## src/rtl/router_rr_pkg.sv

```systemverilog
// Shared definitions for the round-robin NoC router: port indices and a saturating counter helper.
package router_rr_pkg;

    typedef enum logic [2:0] {
        PORT_NORTH = 3'd0,
        PORT_SOUTH = 3'd1,
        PORT_EAST  = 3'd2,
        PORT_WEST  = 3'd3,
        PORT_LOCAL = 3'd4
    } port_e;

    localparam int STAT_WIDTH = 16;

    // Adds a small per-cycle increment to a 16-bit statistic, clamping at all-ones.
    function automatic logic [15:0] satAdd16(input logic [15:0] base, input logic [3:0] inc);
        logic [16:0] sum;
        sum = {1'b0, base} + {13'b0, inc};
        return sum[16] ? 16'hFFFF : sum[15:0];
    endfunction

endpackage

```

## src/rtl/router_rr_arbiter.sv

```systemverilog
// Round-robin arbiter: one-hot grant to the first requester at or after the pointer.
module rr_arbiter
    import router_rr_pkg::*;
#(
    parameter int N = 5
) (
    input  logic         clk,
    input  logic         reset,
    input  logic [N-1:0] req_i,
    input  logic         enable_i,
    output logic [N-1:0] grant_o
);

    localparam int IW = (N > 1) ? $clog2(N) : 1;

    logic [IW-1:0] ptr_q;
    logic [IW-1:0] ptr_d;
    logic          found;

    // Two passes give the cyclic search without variable indexing: [ptr..N-1] first, then [0..ptr-1].
    always_comb begin
        grant_o = '0;
        ptr_d   = ptr_q;
        found   = 1'b0;
        for (int i = 0; i < N; i++) begin
            if (enable_i && !found && req_i[i] && (i >= int'(ptr_q))) begin
                grant_o[i] = 1'b1;
                found      = 1'b1;
                ptr_d      = (i == N - 1) ? '0 : IW'(i + 1);
            end
        end
        for (int i = 0; i < N; i++) begin
            if (enable_i && !found && req_i[i] && (i < int'(ptr_q))) begin
                grant_o[i] = 1'b1;
                found      = 1'b1;
                ptr_d      = (i == N - 1) ? '0 : IW'(i + 1);
            end
        end
    end

    always_ff @(posedge clk) begin
        if (reset) ptr_q <= '0;
        else       ptr_q <= ptr_d;
    end

endmodule

```

## src/rtl/router_rr_fifo.sv

```systemverilog
// Per-input flit FIFO: 2^DEPTH_LOG2 entries, wrap-around pointers, occupancy count.
module router_rr_fifo
    import router_rr_pkg::*;
#(
    parameter int WIDTH      = 8,
    parameter int DEPTH_LOG2 = 2
) (
    input  logic             clk,
    input  logic             reset,
    input  logic             push_i,
    input  logic [WIDTH-1:0] data_i,
    input  logic             pop_i,
    output logic [WIDTH-1:0] head_o,
    output logic             empty_o,
    output logic             full_o
);

    localparam int DEPTH = 1 << DEPTH_LOG2;

    logic [WIDTH-1:0]      mem_q [DEPTH];
    logic [DEPTH_LOG2-1:0] wrPtr_q;
    logic [DEPTH_LOG2-1:0] rdPtr_q;
    logic [DEPTH_LOG2:0]   count_q;
    logic [DEPTH_LOG2:0]   count_d;

    always_comb begin
        count_d = count_q;
        if (push_i && !pop_i) begin
            count_d = count_q + 1'b1;
        end else if (pop_i && !push_i) begin
            count_d = count_q - 1'b1;
        end
    end

    always_ff @(posedge clk) begin
        if (reset) begin
            wrPtr_q <= '0;
            rdPtr_q <= '0;
            count_q <= '0;
        end else begin
            if (push_i) wrPtr_q <= wrPtr_q + 1'b1;
            if (pop_i)  rdPtr_q <= rdPtr_q + 1'b1;
            count_q <= count_d;
        end
    end

    // Storage needs no reset; the count alone decides which entries are valid.
    always_ff @(posedge clk) begin
        if (push_i) mem_q[wrPtr_q] <= data_i;
    end

    assign head_o  = mem_q[rdPtr_q];
    assign empty_o = (count_q == '0);
    assign full_o  = (count_q == (DEPTH_LOG2 + 1)'(DEPTH));

endmodule

```

## src/rtl/router_rr.sv

```systemverilog
// NoC router with per-input FIFOs, per-output round-robin arbitration and parallel table lookups.
// Optional drop statistics counter enabled by defining ROUTER_STATS_EN.
module router_rr
    import router_rr_pkg::*;
#(
    parameter int ID               = -1,
    parameter int SIZE             = 8,
    parameter int PORT_COUNT       = 5,
    parameter int DESTINATION_BITS = 4,
    parameter int PORT_BITS        = 4,
    parameter int DEPTH_LOG2       = 2
) (
    input  logic                                 clk,
    input  logic                                 reset,
    input  logic [PORT_COUNT-1:0]                rx_req,
    output logic [PORT_COUNT-1:0]                rx_ack,
    input  logic [PORT_COUNT*SIZE-1:0]           rx_data,
    output logic [PORT_COUNT-1:0]                tx_req,
    input  logic [PORT_COUNT-1:0]                tx_ack,
    output logic [PORT_COUNT*SIZE-1:0]           tx_data,
    output logic [PORT_COUNT*DESTINATION_BITS-1:0] table_addr,
    input  logic [PORT_COUNT*PORT_BITS-1:0]      table_data
`ifdef ROUTER_STATS_EN
    ,
    output logic [STAT_WIDTH-1:0]                drop_count
`endif
);

    logic [PORT_COUNT-1:0] fifoEmpty;
    logic [PORT_COUNT-1:0] fifoFull;
    logic [PORT_COUNT-1:0] fifoPush;
    logic [PORT_COUNT-1:0] fifoPop;
    logic [PORT_COUNT-1:0] drop;
    logic [PORT_COUNT-1:0] slotFree;
    logic [SIZE-1:0]       head     [PORT_COUNT];
    logic [PORT_BITS-1:0]  target   [PORT_COUNT];
    logic [PORT_COUNT-1:0] outReq   [PORT_COUNT];
    logic [PORT_COUNT-1:0] grant    [PORT_COUNT];
    logic [SIZE-1:0]       txData_d [PORT_COUNT];
    logic [SIZE-1:0]       txData_q [PORT_COUNT];
    logic [PORT_COUNT-1:0] txReq_q;

    for (genvar i = 0; i < PORT_COUNT; i++) begin : g_input
        router_rr_fifo #(
            .WIDTH      (SIZE),
            .DEPTH_LOG2 (DEPTH_LOG2)
        ) u_fifo (
            .clk     (clk),
            .reset   (reset),
            .push_i  (fifoPush[i]),
            .data_i  (rx_data[SIZE*i +: SIZE]),
            .pop_i   (fifoPop[i]),
            .head_o  (head[i]),
            .empty_o (fifoEmpty[i]),
            .full_o  (fifoFull[i])
        );

        assign rx_ack[i]   = !fifoFull[i];
        assign fifoPush[i] = rx_req[i] && !fifoFull[i];
        assign table_addr[DESTINATION_BITS*i +: DESTINATION_BITS] = head[i][DESTINATION_BITS-1:0];
        assign target[i]   = table_data[PORT_BITS*i +: PORT_BITS];
        assign drop[i]     = !fifoEmpty[i] && (int'(target[i]) >= PORT_COUNT);
    end

    // Each input raises a request toward exactly one output, so a FIFO pops at most once per cycle.
    always_comb begin
        for (int j = 0; j < PORT_COUNT; j++) begin
            outReq[j] = '0;
            for (int i = 0; i < PORT_COUNT; i++) begin
                outReq[j][i] = !fifoEmpty[i] && (int'(target[i]) == j);
            end
        end
    end

    assign slotFree = ~txReq_q | tx_ack;

    for (genvar j = 0; j < PORT_COUNT; j++) begin : g_output
        rr_arbiter #(
            .N (PORT_COUNT)
        ) u_arbiter (
            .clk      (clk),
            .reset    (reset),
            .req_i    (outReq[j]),
            .enable_i (slotFree[j]),
            .grant_o  (grant[j])
        );

        assign tx_data[SIZE*j +: SIZE] = txData_q[j];
    end

    always_comb begin
        fifoPop = drop;
        for (int j = 0; j < PORT_COUNT; j++) begin
            txData_d[j] = '0;
            for (int i = 0; i < PORT_COUNT; i++) begin
                if (grant[j][i]) begin
                    fifoPop[i]  = 1'b1;
                    txData_d[j] = txData_d[j] | head[i];
                end
            end
        end
    end

    // Output registers hold req/data until the downstream ack is seen.
    always_ff @(posedge clk) begin
        if (reset) begin
            txReq_q <= '0;
            for (int j = 0; j < PORT_COUNT; j++) txData_q[j] <= '0;
        end else begin
            for (int j = 0; j < PORT_COUNT; j++) begin
                if (|grant[j]) begin
                    txReq_q[j]  <= 1'b1;
                    txData_q[j] <= txData_d[j];
                end else if (tx_ack[j]) begin
                    txReq_q[j]  <= 1'b0;
                end
            end
        end
    end

    assign tx_req = txReq_q;

`ifdef ROUTER_STATS_EN
    logic [STAT_WIDTH-1:0] dropCount_q;
    logic [3:0]            dropNum;

    always_comb begin
        dropNum = '0;
        for (int i = 0; i < PORT_COUNT; i++) dropNum = dropNum + 4'(drop[i]);
    end

    always_ff @(posedge clk) begin
        if (reset) dropCount_q <= '0;
        else       dropCount_q <= satAdd16(dropCount_q, dropNum);
    end

    assign drop_count = dropCount_q;
`endif

endmodule
```

## config.mk

```make
export PLATFORM = asap7
export DESIGN_NAME = router_rr
export DESIGN_NICKNAME = d
export VERILOG_FILES = /design/src/rtl/router_rr_pkg.sv /design/src/rtl/router_rr_arbiter.sv /design/src/rtl/router_rr_fifo.sv /design/src/rtl/router_rr.sv
export SDC_FILE = /design/constraint.sdc
export NUM_CORES = 1
export LEC_CHECK = 0
export BUFFER_PORTS_ARGS = -buffer_cell BUFx3_ASAP7_75t_R
export CELL_PAD_IN_SITES_DETAIL_PLACEMENT = 0
export CELL_PAD_IN_SITES_GLOBAL_PLACEMENT = 1
export CORE_MARGIN = 2.5
export CORE_UTILIZATION = 31
export CORNER = WC
export DETAILED_ROUTE_END_ITERATION = 8
export PLACE_DENSITY = 0.58
export SLEW_MARGIN = 20
export SYNTH_ARGS = -nofsm -noshare
export SYNTH_HDL_FRONTEND = slang
export SYNTH_SLANG_ARGS = --single-unit
export TNS_END_PERCENT = 30
```

## constraint.sdc

```tcl
# times in ps, capacitances in fF
create_clock -name clk -period 690 [get_ports clk]
set_clock_uncertainty 10 [all_clocks]
set_input_delay 34.5 -clock clk [delete_from_list [all_inputs] [get_ports clk]]
set_output_delay 34.5 -clock clk [all_outputs]
set_load 1 [all_outputs]
```

==> results.cfg, run 1 <==
[run_status]
outcome = completed

[synthesis]
ys_warn_count = 1
synth_fp_nets = 1880
synth_cells = 1808
synth_area_um2 = 220
synth.most_common_cell = AO21x1
ys_seq_elements = 265
synth_ff_type = DFFHQNx1
synth_cell_types = 40
ys_top_cells_by_count = AO21x1 (273), DFFHQNx1 (265), NOR2x1 (254), INVx1 (200), BUFx2 (125)
synth_top_area_share = 0.351
seq_area_frac_synth = 0.351
synth_top_area_cell = DFFHQNx1
avgSynthCellArea_um2 = 0.122
synth-async-reset-ratio = 0
synth_area_leaders = DFFHQNx1 (35%), AO21x1 (11%), NOR2x1 (10%)

[timing]
fin_crit_sh = 0.978
tightest_slew_ps = 245
setup-tns-final_ps = 0
min_period_ps = 675
maxSlewHeadroom = 0.236
final_max_slew_viol_count = 0
max_freq_mhz = 1480
finalSetupViolations = 0
final_hold_viol_count = 0
rsz0062_at_grt = false

[setup_path]
worstPathRequired_ps = 781
timing.rr.start = g_output[2].u_arbiter.ptr_q[2]
end_kind = flip-flop
cp_data_arrival_time_ps = 766
crit_type = reg2reg
start_kind = flip-flop
startpoint = g_output[2].u_arbiter.ptr_q[2]
worstPathMaxFanout = 12

[placed_design]
io_buffer_count = 141
dp_hpwl_um = 4830
globalplace.congestion = 0.584

[route]
vias = 17500
drtIter0Drc = 423
viasPerCell = 7.54
wl_um = 6440
post_drt_wl_per_cell_um = 2.76
wl_m3_um = 2880
m4_length_um = 588
postRouteAntennaNets = 0
drc_errors = 0
drt-m2-wl_um = 2790
drtPass1Iterations = 4

[power]
peakVddDrop_uv = 1870
powerDensity_nw_per_um2 = 7170
p_total_mw = 1.83
leakage_nw = 3220

[finish]
drive_gt1_frac = 0.346
filler_cell_count = 3447
fin_nets = 2145
diodes = 0
synthToLayoutAreaGrowth_pct = 15.8

[die]
die_area_um2 = 1000
rows = 97
die_y_um = 31.6
core_area_um2 = 696
initial_core_util = 0.316
num_io_pins = 142
die_w_um = 31.6

[clock_tree]
cts_resized = 0
htreeDepth = 1
ctsHoldBuffers = 179
cts_setup_buffers = 0
clock_path_buffers = 3
clk_pin_slew_ps = 23
tritoncts = done
clock_sinks = 265
cts_buffers = 18
clockRootBuffer = BUFx8
clk_latency_ps = 130

[global_routing]
grt-ovfl-total = 0
grtUsageTotal = 0.0739
grt_pass1_wl_um = 9280
grt_pass1_vias = 15600
grt_max_degree = 35

[hold_path]
worstHoldStart = tx_ack[2]
hold_class = in2reg

[flow_run]
maxCapViolCount = 0
-- path summary, 6_finish.rpt --
kind              slack [ps]  cells past startpoint         endpoint
hold / removal             9                      5        tx_req[2]
setup reg to reg          15                      8  txData_q[0][22]
setup / recovery          15                      8  txData_q[0][22]
hold reg to reg           67                      1  txData_q[0][24]
-- metrics by stage --
stage	instances	utilization	cell area [um2]	hold slack (ps)	setup WS (ps)
after floorplan	1808	-	220	37.2	32.4
after global placement	2111	0.335	233	65.8	31.0
after detailed placement	2111	0.335	233	65.7	30.7
after CTS	2322	0.365	254	2.22	25.0
after global routing	2328	0.366	255	5.74	3.53
final	2328	0.366	255	9.50	15.5
-- cells by family after synthesis --
kind of cell,Yosys count,share of synthesized area
xor+xnor,16,0.0117
flops,265,0.351
compound gates,560,0.284
simple gates,629,0.266
buf+inv,338,0.0872
-- cell type report --
type | count | area [um2] | share of cell area
Tap cell | 243 | 7.09 | 0.0278
Sequential cell | 265 | 77.3 | 0.304
Multi-Input combinational cell | 1205 | 123 | 0.485
Clock buffer | 26 | 6.88 | 0.0270
Timing Repair Buffer | 383 | 30.5 | 0.120
Inverter | 200 | 8.78 | 0.0345
Clock inverter | 6 | 0.583 | 0.00229
-- sequential cells by signal, summed over array words and instances (netlist names), named ones only --
register,count
tx_req,5
g_input.u_fifo.count_q,15
g_output.u_arbiter.ptr_q,15
g_input.u_fifo.rdPtr_q,10
g_input.u_fifo.wrPtr_q,10
g_input.u_fifo.mem_q,160
txData_q,40
-- cell usage in the layout (no fill, tap or decap), drive strengths merged, types with 10 or more instances in the layout --
cell,n
AO222,40
NOR2,254
AND3,51
OAI21,28
BUF,409
AND4,25
OR2,32
AND2,87
NAND2,75
OA211,55
XNOR2,13
AND5,17
AO32,23
OR5,13
AO221,28
INV,206
AOI21,19
AO21,273
OA21,52
NAND3,10
DFFHQN,265
OR3,35
OR4,20
NOR3,10
-- layer usage --
metal | share of wire | track usage
M2 | 0.43 | 0.183
M3 | 0.45 | 0.141
M4 | 0.091 | 0.0206
M5 | 0.028 | 0.0143
M6 | 0 | 0
M7 | 0 | 0
-- where the power goes --
| group | total [mW] | leakage, nW | switching [mW] | internal [mW] |
|---|---|---|---|---|
| Combinational | 0.798 | 2280 | 0.389 | 0.407 |
| Sequential | 0.725 | 775 | 0.124 | 0.600 |
| Clock | 0.303 | 157 | 0.136 | 0.167 |
| Total | 1.83 | 3220 | 0.649 | 1.17 |
-- worst max-delay path: stages (launching register included) --
cell	delay (ps)
DFFHQNx1	118
OA221x2	53
AND5x1	84
AOI211x1	41
AO33x2	105
OR3x1	71
NOR3x1	79
AO21x1	52
AND2x2	30
(Power assumes the default switching activity.)
==> run 2, diff against run 1 <==
- ABC_AREA: default -> 1
==> run 2 against run 1 <==
Critical path depth grew 9. Clock power rose by 1%. Register-to-register slack worse by 3 ps. Routed wire length down 0.59%. First-iteration DRC count down 36%. Die area grew 1.7%. Synthesized area up 2.0%. Setup slack worse by 3.2 ps. Largest power group unchanged. Non-clock buffer count is 32 higher. Cell count increased by 6.7%. Utilization up 1.0 points.
==> results.cfg, run 2 <==
[route]
drt-m2-wl_um = 2830
drtPass1Iterations = 4
drc_errors = 0
m4_length_um = 588
wl_m3_um = 2820
postRouteAntennaNets = 0
post_drt_wl_per_cell_um = 2.58
wl_um = 6400
vias = 17100
viasPerCell = 6.89
drtIter0Drc = 269

[hold_path]
min_path_cells = 4
hold_class = in2reg
worstHoldStart = tx_ack[4]
hold-path-endpoint = tx_req[4]

[setup_path]
start_kind = flip-flop
end_kind = flip-flop
crit_type = reg2reg
reg2reg_slack_ps = 12
cp_data_arrival_time_ps = 764
worstRegToRegCells = 17
worstPathRequired_ps = 776
timing.rr.start = tx_req[0]
reg2reg_to = g_input[1].u_fifo.count_q[1]
worstPathMaxFanout = 4

[finish]
diodes = 0
filler_cell_count = 3644
final_util = 0.376
postLayoutCellArea_um2 = 267
regArea_um2 = 77.3
mostFrequentLayoutCell = NAND2x1
mostFrequentLayoutCells = NAND2x1 (266), DFFHQNx1 (265), BUFx2 (265)
synthToLayoutAreaGrowth_pct = 19.1
largest_reg_flops = 160
multiInputGateArea_um2 = 132
drive_gt1_frac = 0.323
fin_nets = 2298
reg_top3 = g_input.u_fifo.mem_q x160, txData_q x40
regMostFlops = g_input.u_fifo.mem_q

[clock_tree]
clk_latency_ps = 133
clock_sinks = 265
clock_path_buffers = 3
clockRootBuffer = BUFx8
clk_pin_slew_ps = 27
cts_buffers = 19
htreeDepth = 1
tritoncts = done

[run_status]
outcome = completed

[synthesis]
ys_seq_elements = 265
seq_area_frac_synth = 0.344
synth_cell_types = 34
synth_xor_xnor_area_share = 0.00429
synth_compound_area_frac = 0.263
synth_ff_type = DFFHQNx1
ys_warn_count = 1
yosys.area_share.adder = 0
yosys.area_share.simple = 0.321
synth_area_um2 = 224
synth.most_common_cell = NAND2x1
synth-async-reset-ratio = 0
synth_fp_nets = 1933
ys_top_cells_by_count = NAND2x1 (267), DFFHQNx1 (265), AO21x1 (256), INVx1 (201), NOR2x1 (200)
synth_area_leaders = DFFHQNx1 (34%), NAND2x1 (10%), AO21x1 (10%)
synth_cells = 1861
synth_top_area_share = 0.344
synth_top_area_cell = DFFHQNx1
avgSynthCellArea_um2 = 0.121
synth_comb_area_leader = simple AND/OR/NAND/NOR gates

[placed_design]
place_area_um2 = 244
dp_worst_setup_slack_ps = 4.87
dp_hpwl_um = 4960
globalplace.congestion = 0.583
io_buffer_count = 141

[die]
die_area_um2 = 1020
core_area_um2 = 710
num_io_pins = 142
initial_core_util = 0.316
rows = 98
die_w_um = 31.9
die_y_um = 31.9

[timing]
finalWorstSetupSlack_ps = 12.2
fin_crit_sh = 0.982
final_max_slew_viol_count = 0
final_hold_viol_count = 0
rsz0062_at_grt = true
finalSetupViolations = 0
maxSlewHeadroom = 0.233
max_freq_mhz = 1480
min_period_ps = 678
tightest_slew_ps = 246

[global_routing]
grt-ovfl-total = 0
grt_pass1_vias = 15600
grt_pass1_wl_um = 9330
grt_max_degree = 25
grtUsageTotal = 0.0734

[flow_run]
maxCapViolCount = 0

[power]
peakVddDrop_uv = 2080
powerDensity_nw_per_um2 = 8630
leakage_nw = 3240
-- run 2: area by class of cell --
type                       count  share of cell area
multi-input combinational   1310               0.495
clock inverter                 3             0.00224
clock buffer                  29              0.0271
inverter                     215              0.0363
tap                          246              0.0268
timing repair buffer         415               0.123
sequential                   265               0.289
-- run 2: per-layer routing --
layer,part of all wire,vias up,global-route usage
M1,-,6875,-
M2,0.44,9320,0.185
M3,0.44,803,0.138
M4,0.092,102,0.0213
M5,0.025,0,0.0130
M6,0,0,0
M7,0,-,0
-- run 2: report_power, final --
group | switching, mW | total (mW) | internal, mW
Combinational | 0.664 | 1.22 | 0.554
Clock | 0.134 | 0.307 | 0.173
Sequential | 0.114 | 0.778 | 0.663
-- run 2: kinds of logic after synthesis --
family | after synthesis
AND/OR/NAND/NOR | 750
XOR/XNOR | 6
flip-flops | 265
AO/OA/AOI/OAI | 554
buffers and inverters | 286
-- run 2: timing repair --
action	4_1_cts	5_1_grt
setup buffers	0	19
pin swaps	1	13
endpoints found under the hold margin	185	0
resized for setup	2	9
endpoints found under the setup margin	10	57
hold buffers	185	0
-- run 2: worst max-delay path by stage --
stage	startpoint	end	slack (ps)	depth (start not counted)
after detailed placement	g_input[0].u_fifo.count_q[1]	g_input[0].u_fifo.count_q[2]	5	15
after CTS	g_input[0].u_fifo.count_q[1]	g_input[0].u_fifo.count_q[2]	2	15
after global placement	g_input[0].u_fifo.count_q[1]	txData_q[0][15]	12	14
after floorplan	g_input[0].u_fifo.count_q[0]	g_input[1].u_fifo.count_q[0]	3	16
after global routing	tx_req[0]	g_input[1].u_fifo.count_q[1]	-16	17
final	tx_req[0]	g_input[1].u_fifo.count_q[1]	12	17
-- run 2: per-stage QoR --
step / hold slack (ps) / total power, mW / TNS [ps] / instances
2_1_floorplan: 37.2 / 1.69 / 0 / 1861
3_3_place_gp: 66.1 / 1.96 / 0 / 2241
3_5_place_dp: 66.5 / 1.96 / 0 / 2243
4_1_cts: 1.68 / 2.31 / 0 / 2460
5_1_grt: 0.744 / 2.40 / -37.4 / 2483
6_report: 4.15 / 2.31 / 0 / 2483
-- run 2: critical path: stages, from the launching register on --
cell and delay, ps:
DFFHQNx1 86, NOR2x1 32, BUFx2 43, AOI211x1 34, NAND2x1 28, NAND3x1 39
NOR3x1 31, NAND3x1 41, INVx1 25, NAND2x1 23, AND2x2 39, AND3x1 49
AND2x2 44, NAND2x1 28, AND2x4 39, INVx1 16, NAND2x1 16, AOI21x1 17
==> run 3, diff against run 2 <==
- MAX_ROUTING_LAYER: default -> M5
==> run 3 against run 2 <==
Global-route usage is 2.3 points higher. First-iteration DRC count is 1.1% lower. Highest routed layer unchanged. Worst hold slack worse by 3.2 ps. Register-to-register slack better by 9 ps. Power is 0.32% higher. Die area stayed put. Critical path type unchanged. Largest cell class unchanged. Cell area is 0.23% higher. Clock-buffer cell count is 2 lower.
==> results.cfg, run 3 (synthesized netlist as in run 2, its figures left out) <==
[die]
die_w_um = 31.9
die_area_um2 = 1020
initial_core_util = 0.316
num_io_pins = 142
core_area_um2 = 710
die_y_um = 31.9
rows = 98

[clock_tree]
clock_path_buffers = 3
htreeDepth = 1
clock_sinks = 265
tritoncts = done
clk_pin_slew_ps = 22
cts_buffers = 19
clockRootBuffer = BUFx8
clk_latency_ps = 132

[setup_path]
worst-path-buf-inv = 3
worstPathMaxFanout = 9
path_cells = NAND2x2, BUFx2, OAI21x1, NOR2x1, NAND2x1, NAND3x1, NOR3x1, NAND3x1, INVx1, NAND2x1, AND2x2, AND2x2, AND4x2, NAND2x1, OAI21x1, BUFx6f, OAI21x1
crit_path_top_delay_cell = DFFHQNx1
start_kind = flip-flop
critPathMaxStageDelay_ps = 91
end_kind = flip-flop
worstPathRequired_ps = 796
cp_data_arrival_time_ps = 775
crit_type = reg2reg
crit_family = simple AND/OR/NAND/NOR gates

[global_routing]
grt-ovfl-total = 0
grt_pass1_vias = 15700
grtUsageTotal = 0.0962
grt_pass1_wl_um = 9360
grt_max_degree = 25

[timing]
finalSetupViolations = 0
finalWorstSetupSlack_ps = 20.9
final_max_slew_viol_count = 0
whs_ps = 0.987
max_freq_mhz = 1490
tightest_slew_ps = 243
rsz0062_at_grt = true
min_period_ps = 669
fin_crit_sh = 0.970
final_hold_viol_count = 0
maxSlewHeadroom = 0.240

[route]
drtIter0Drc = 266
viasPerCell = 6.90
post_drt_wl_per_cell_um = 2.59
drtPass1Iterations = 4
wl_um = 6450
vias = 17200
drc_errors = 0
postRouteAntennaNets = 0

[finish]
regArea_um2 = 77.3
drive_gt1_frac = 0.327
final_cell_count_no_fill = 2491
diodes = 0
multiInputGateArea_um2 = 133
regMostFlops = g_input.u_fifo.mem_q
fin_nets = 2308
reg_top3 = g_input.u_fifo.mem_q x160, txData_q x40
mostFrequentLayoutCells = BUFx2 (272), NAND2x1 (266), DFFHQNx1 (265)
largest_reg_flops = 160
synthToLayoutAreaGrowth_pct = 19.4
mostFrequentLayoutCell = BUFx2
filler_cell_count = 3758

[power]
powerDensity_nw_per_um2 = 8630
peakVddDrop_uv = 2960
p_total_mw = 2.31
leakage_nw = 3250

[placed_design]
globalplace.congestion = 0.635
dp.cells = 2244
dp_worst_setup_slack_ps = 6.79
io_buffer_count = 141
dp_hpwl_um = 4960

[flow_run]
maxCapViolCount = 0

[run_status]
outcome = completed

[hold_path]
hold_class = in2reg
run 3: changes by cell type in the layout (fill, tap and decap cells not counted), moves of 2 or more:
cell | before | now
AND4x1 | 15 | 13
AND4x2 | 1 | 3
AND2x4 | 3 | 5
AND2x2 | 77 | 75
BUFx3 | 147 | 151
BUFx2 | 265 | 272
BUFx6f | 4 | 2
NOR2x2 | 8 | 10
NOR2x1 | 199 | 197
run 3: area by class of cell:
cell class,instances,share of cell area
Tap cell,246,0.0268
Timing Repair Buffer,425,0.126
Sequential cell,265,0.288
Clock buffer,27,0.0260
Multi-Input combinational cell,1310,0.496
Clock inverter,3,0.00131
Inverter,215,0.0363
run 3: final timing paths:
| check | from | to | slack, ps | depth (start not counted) |
|---|---|---|---|---|
| setup / recovery | g_input[0].u_fifo.count_q[1] | txData_q[0][26] | 21 | 17 |
| hold reg to reg | txData_q[0][16] | txData_q[0][16] | 77 | 1 |
| hold / removal | tx_ack[4] | tx_req[4] | 1 | 4 |
| setup reg to reg | g_input[0].u_fifo.count_q[1] | txData_q[0][26] | 21 | 17 |
run 3: metal layers:
layer / vias to the layer above / GRT usage / wire [um]
M5: 0 / 0.0134 / 177
M6: 0 / - / 0
M7: - / - / 0
M4: 108 / 0.0241 / 567
M3: 710 / 0.139 / 2840
M2: 9484 / 0.184 / 2860
M1: 6892 / - / -
run 3: stage by stage:
stage / setup TNS (ps) / cell area [um2] / utilization
after floorplan: 0 / 224 / -
after global placement: 0 / 243 / 0.343
after detailed placement: 0 / 244 / 0.343
after CTS: 0 / 265 / 0.373
after global routing: -13.9 / 268 / 0.377
final: 0 / 268 / 0.377
run 3: where the power goes:
| part | switching [mW] | total (mW) | internal [mW] |
|---|---|---|---|
| clock network | 0.134 | 0.301 | 0.167 |
| registers | 0.114 | 0.778 | 0.663 |
| logic | 0.670 | 1.23 | 0.562 |
| total | 0.918 | 2.31 | 1.39 |
run 3: repair_timing:
item | CTS | global route
cloned | 0 | 0
hold buffers | 186 | 0
hold endpoints to repair | 187 | 0
gates resized for setup | 1 | 19
endpoints found under the setup margin | 1 | 60
setup buffers | 0 | 29
pin swaps | 0 | 22
run 3: worst register-to-register path, stage by stage, from the launching register on:
cell and delay (ps):
DFFHQNx1 91, NAND2x2 35, BUFx2 35, OAI21x1 19
NOR2x1 27, NAND2x1 27, NAND3x1 36, NOR3x1 30
NAND3x1 48, INVx1 25, NAND2x1 22, AND2x2 39
AND2x2 37, AND4x2 61, NAND2x1 21, OAI21x1 30
BUFx6f 43, OAI21x1 21
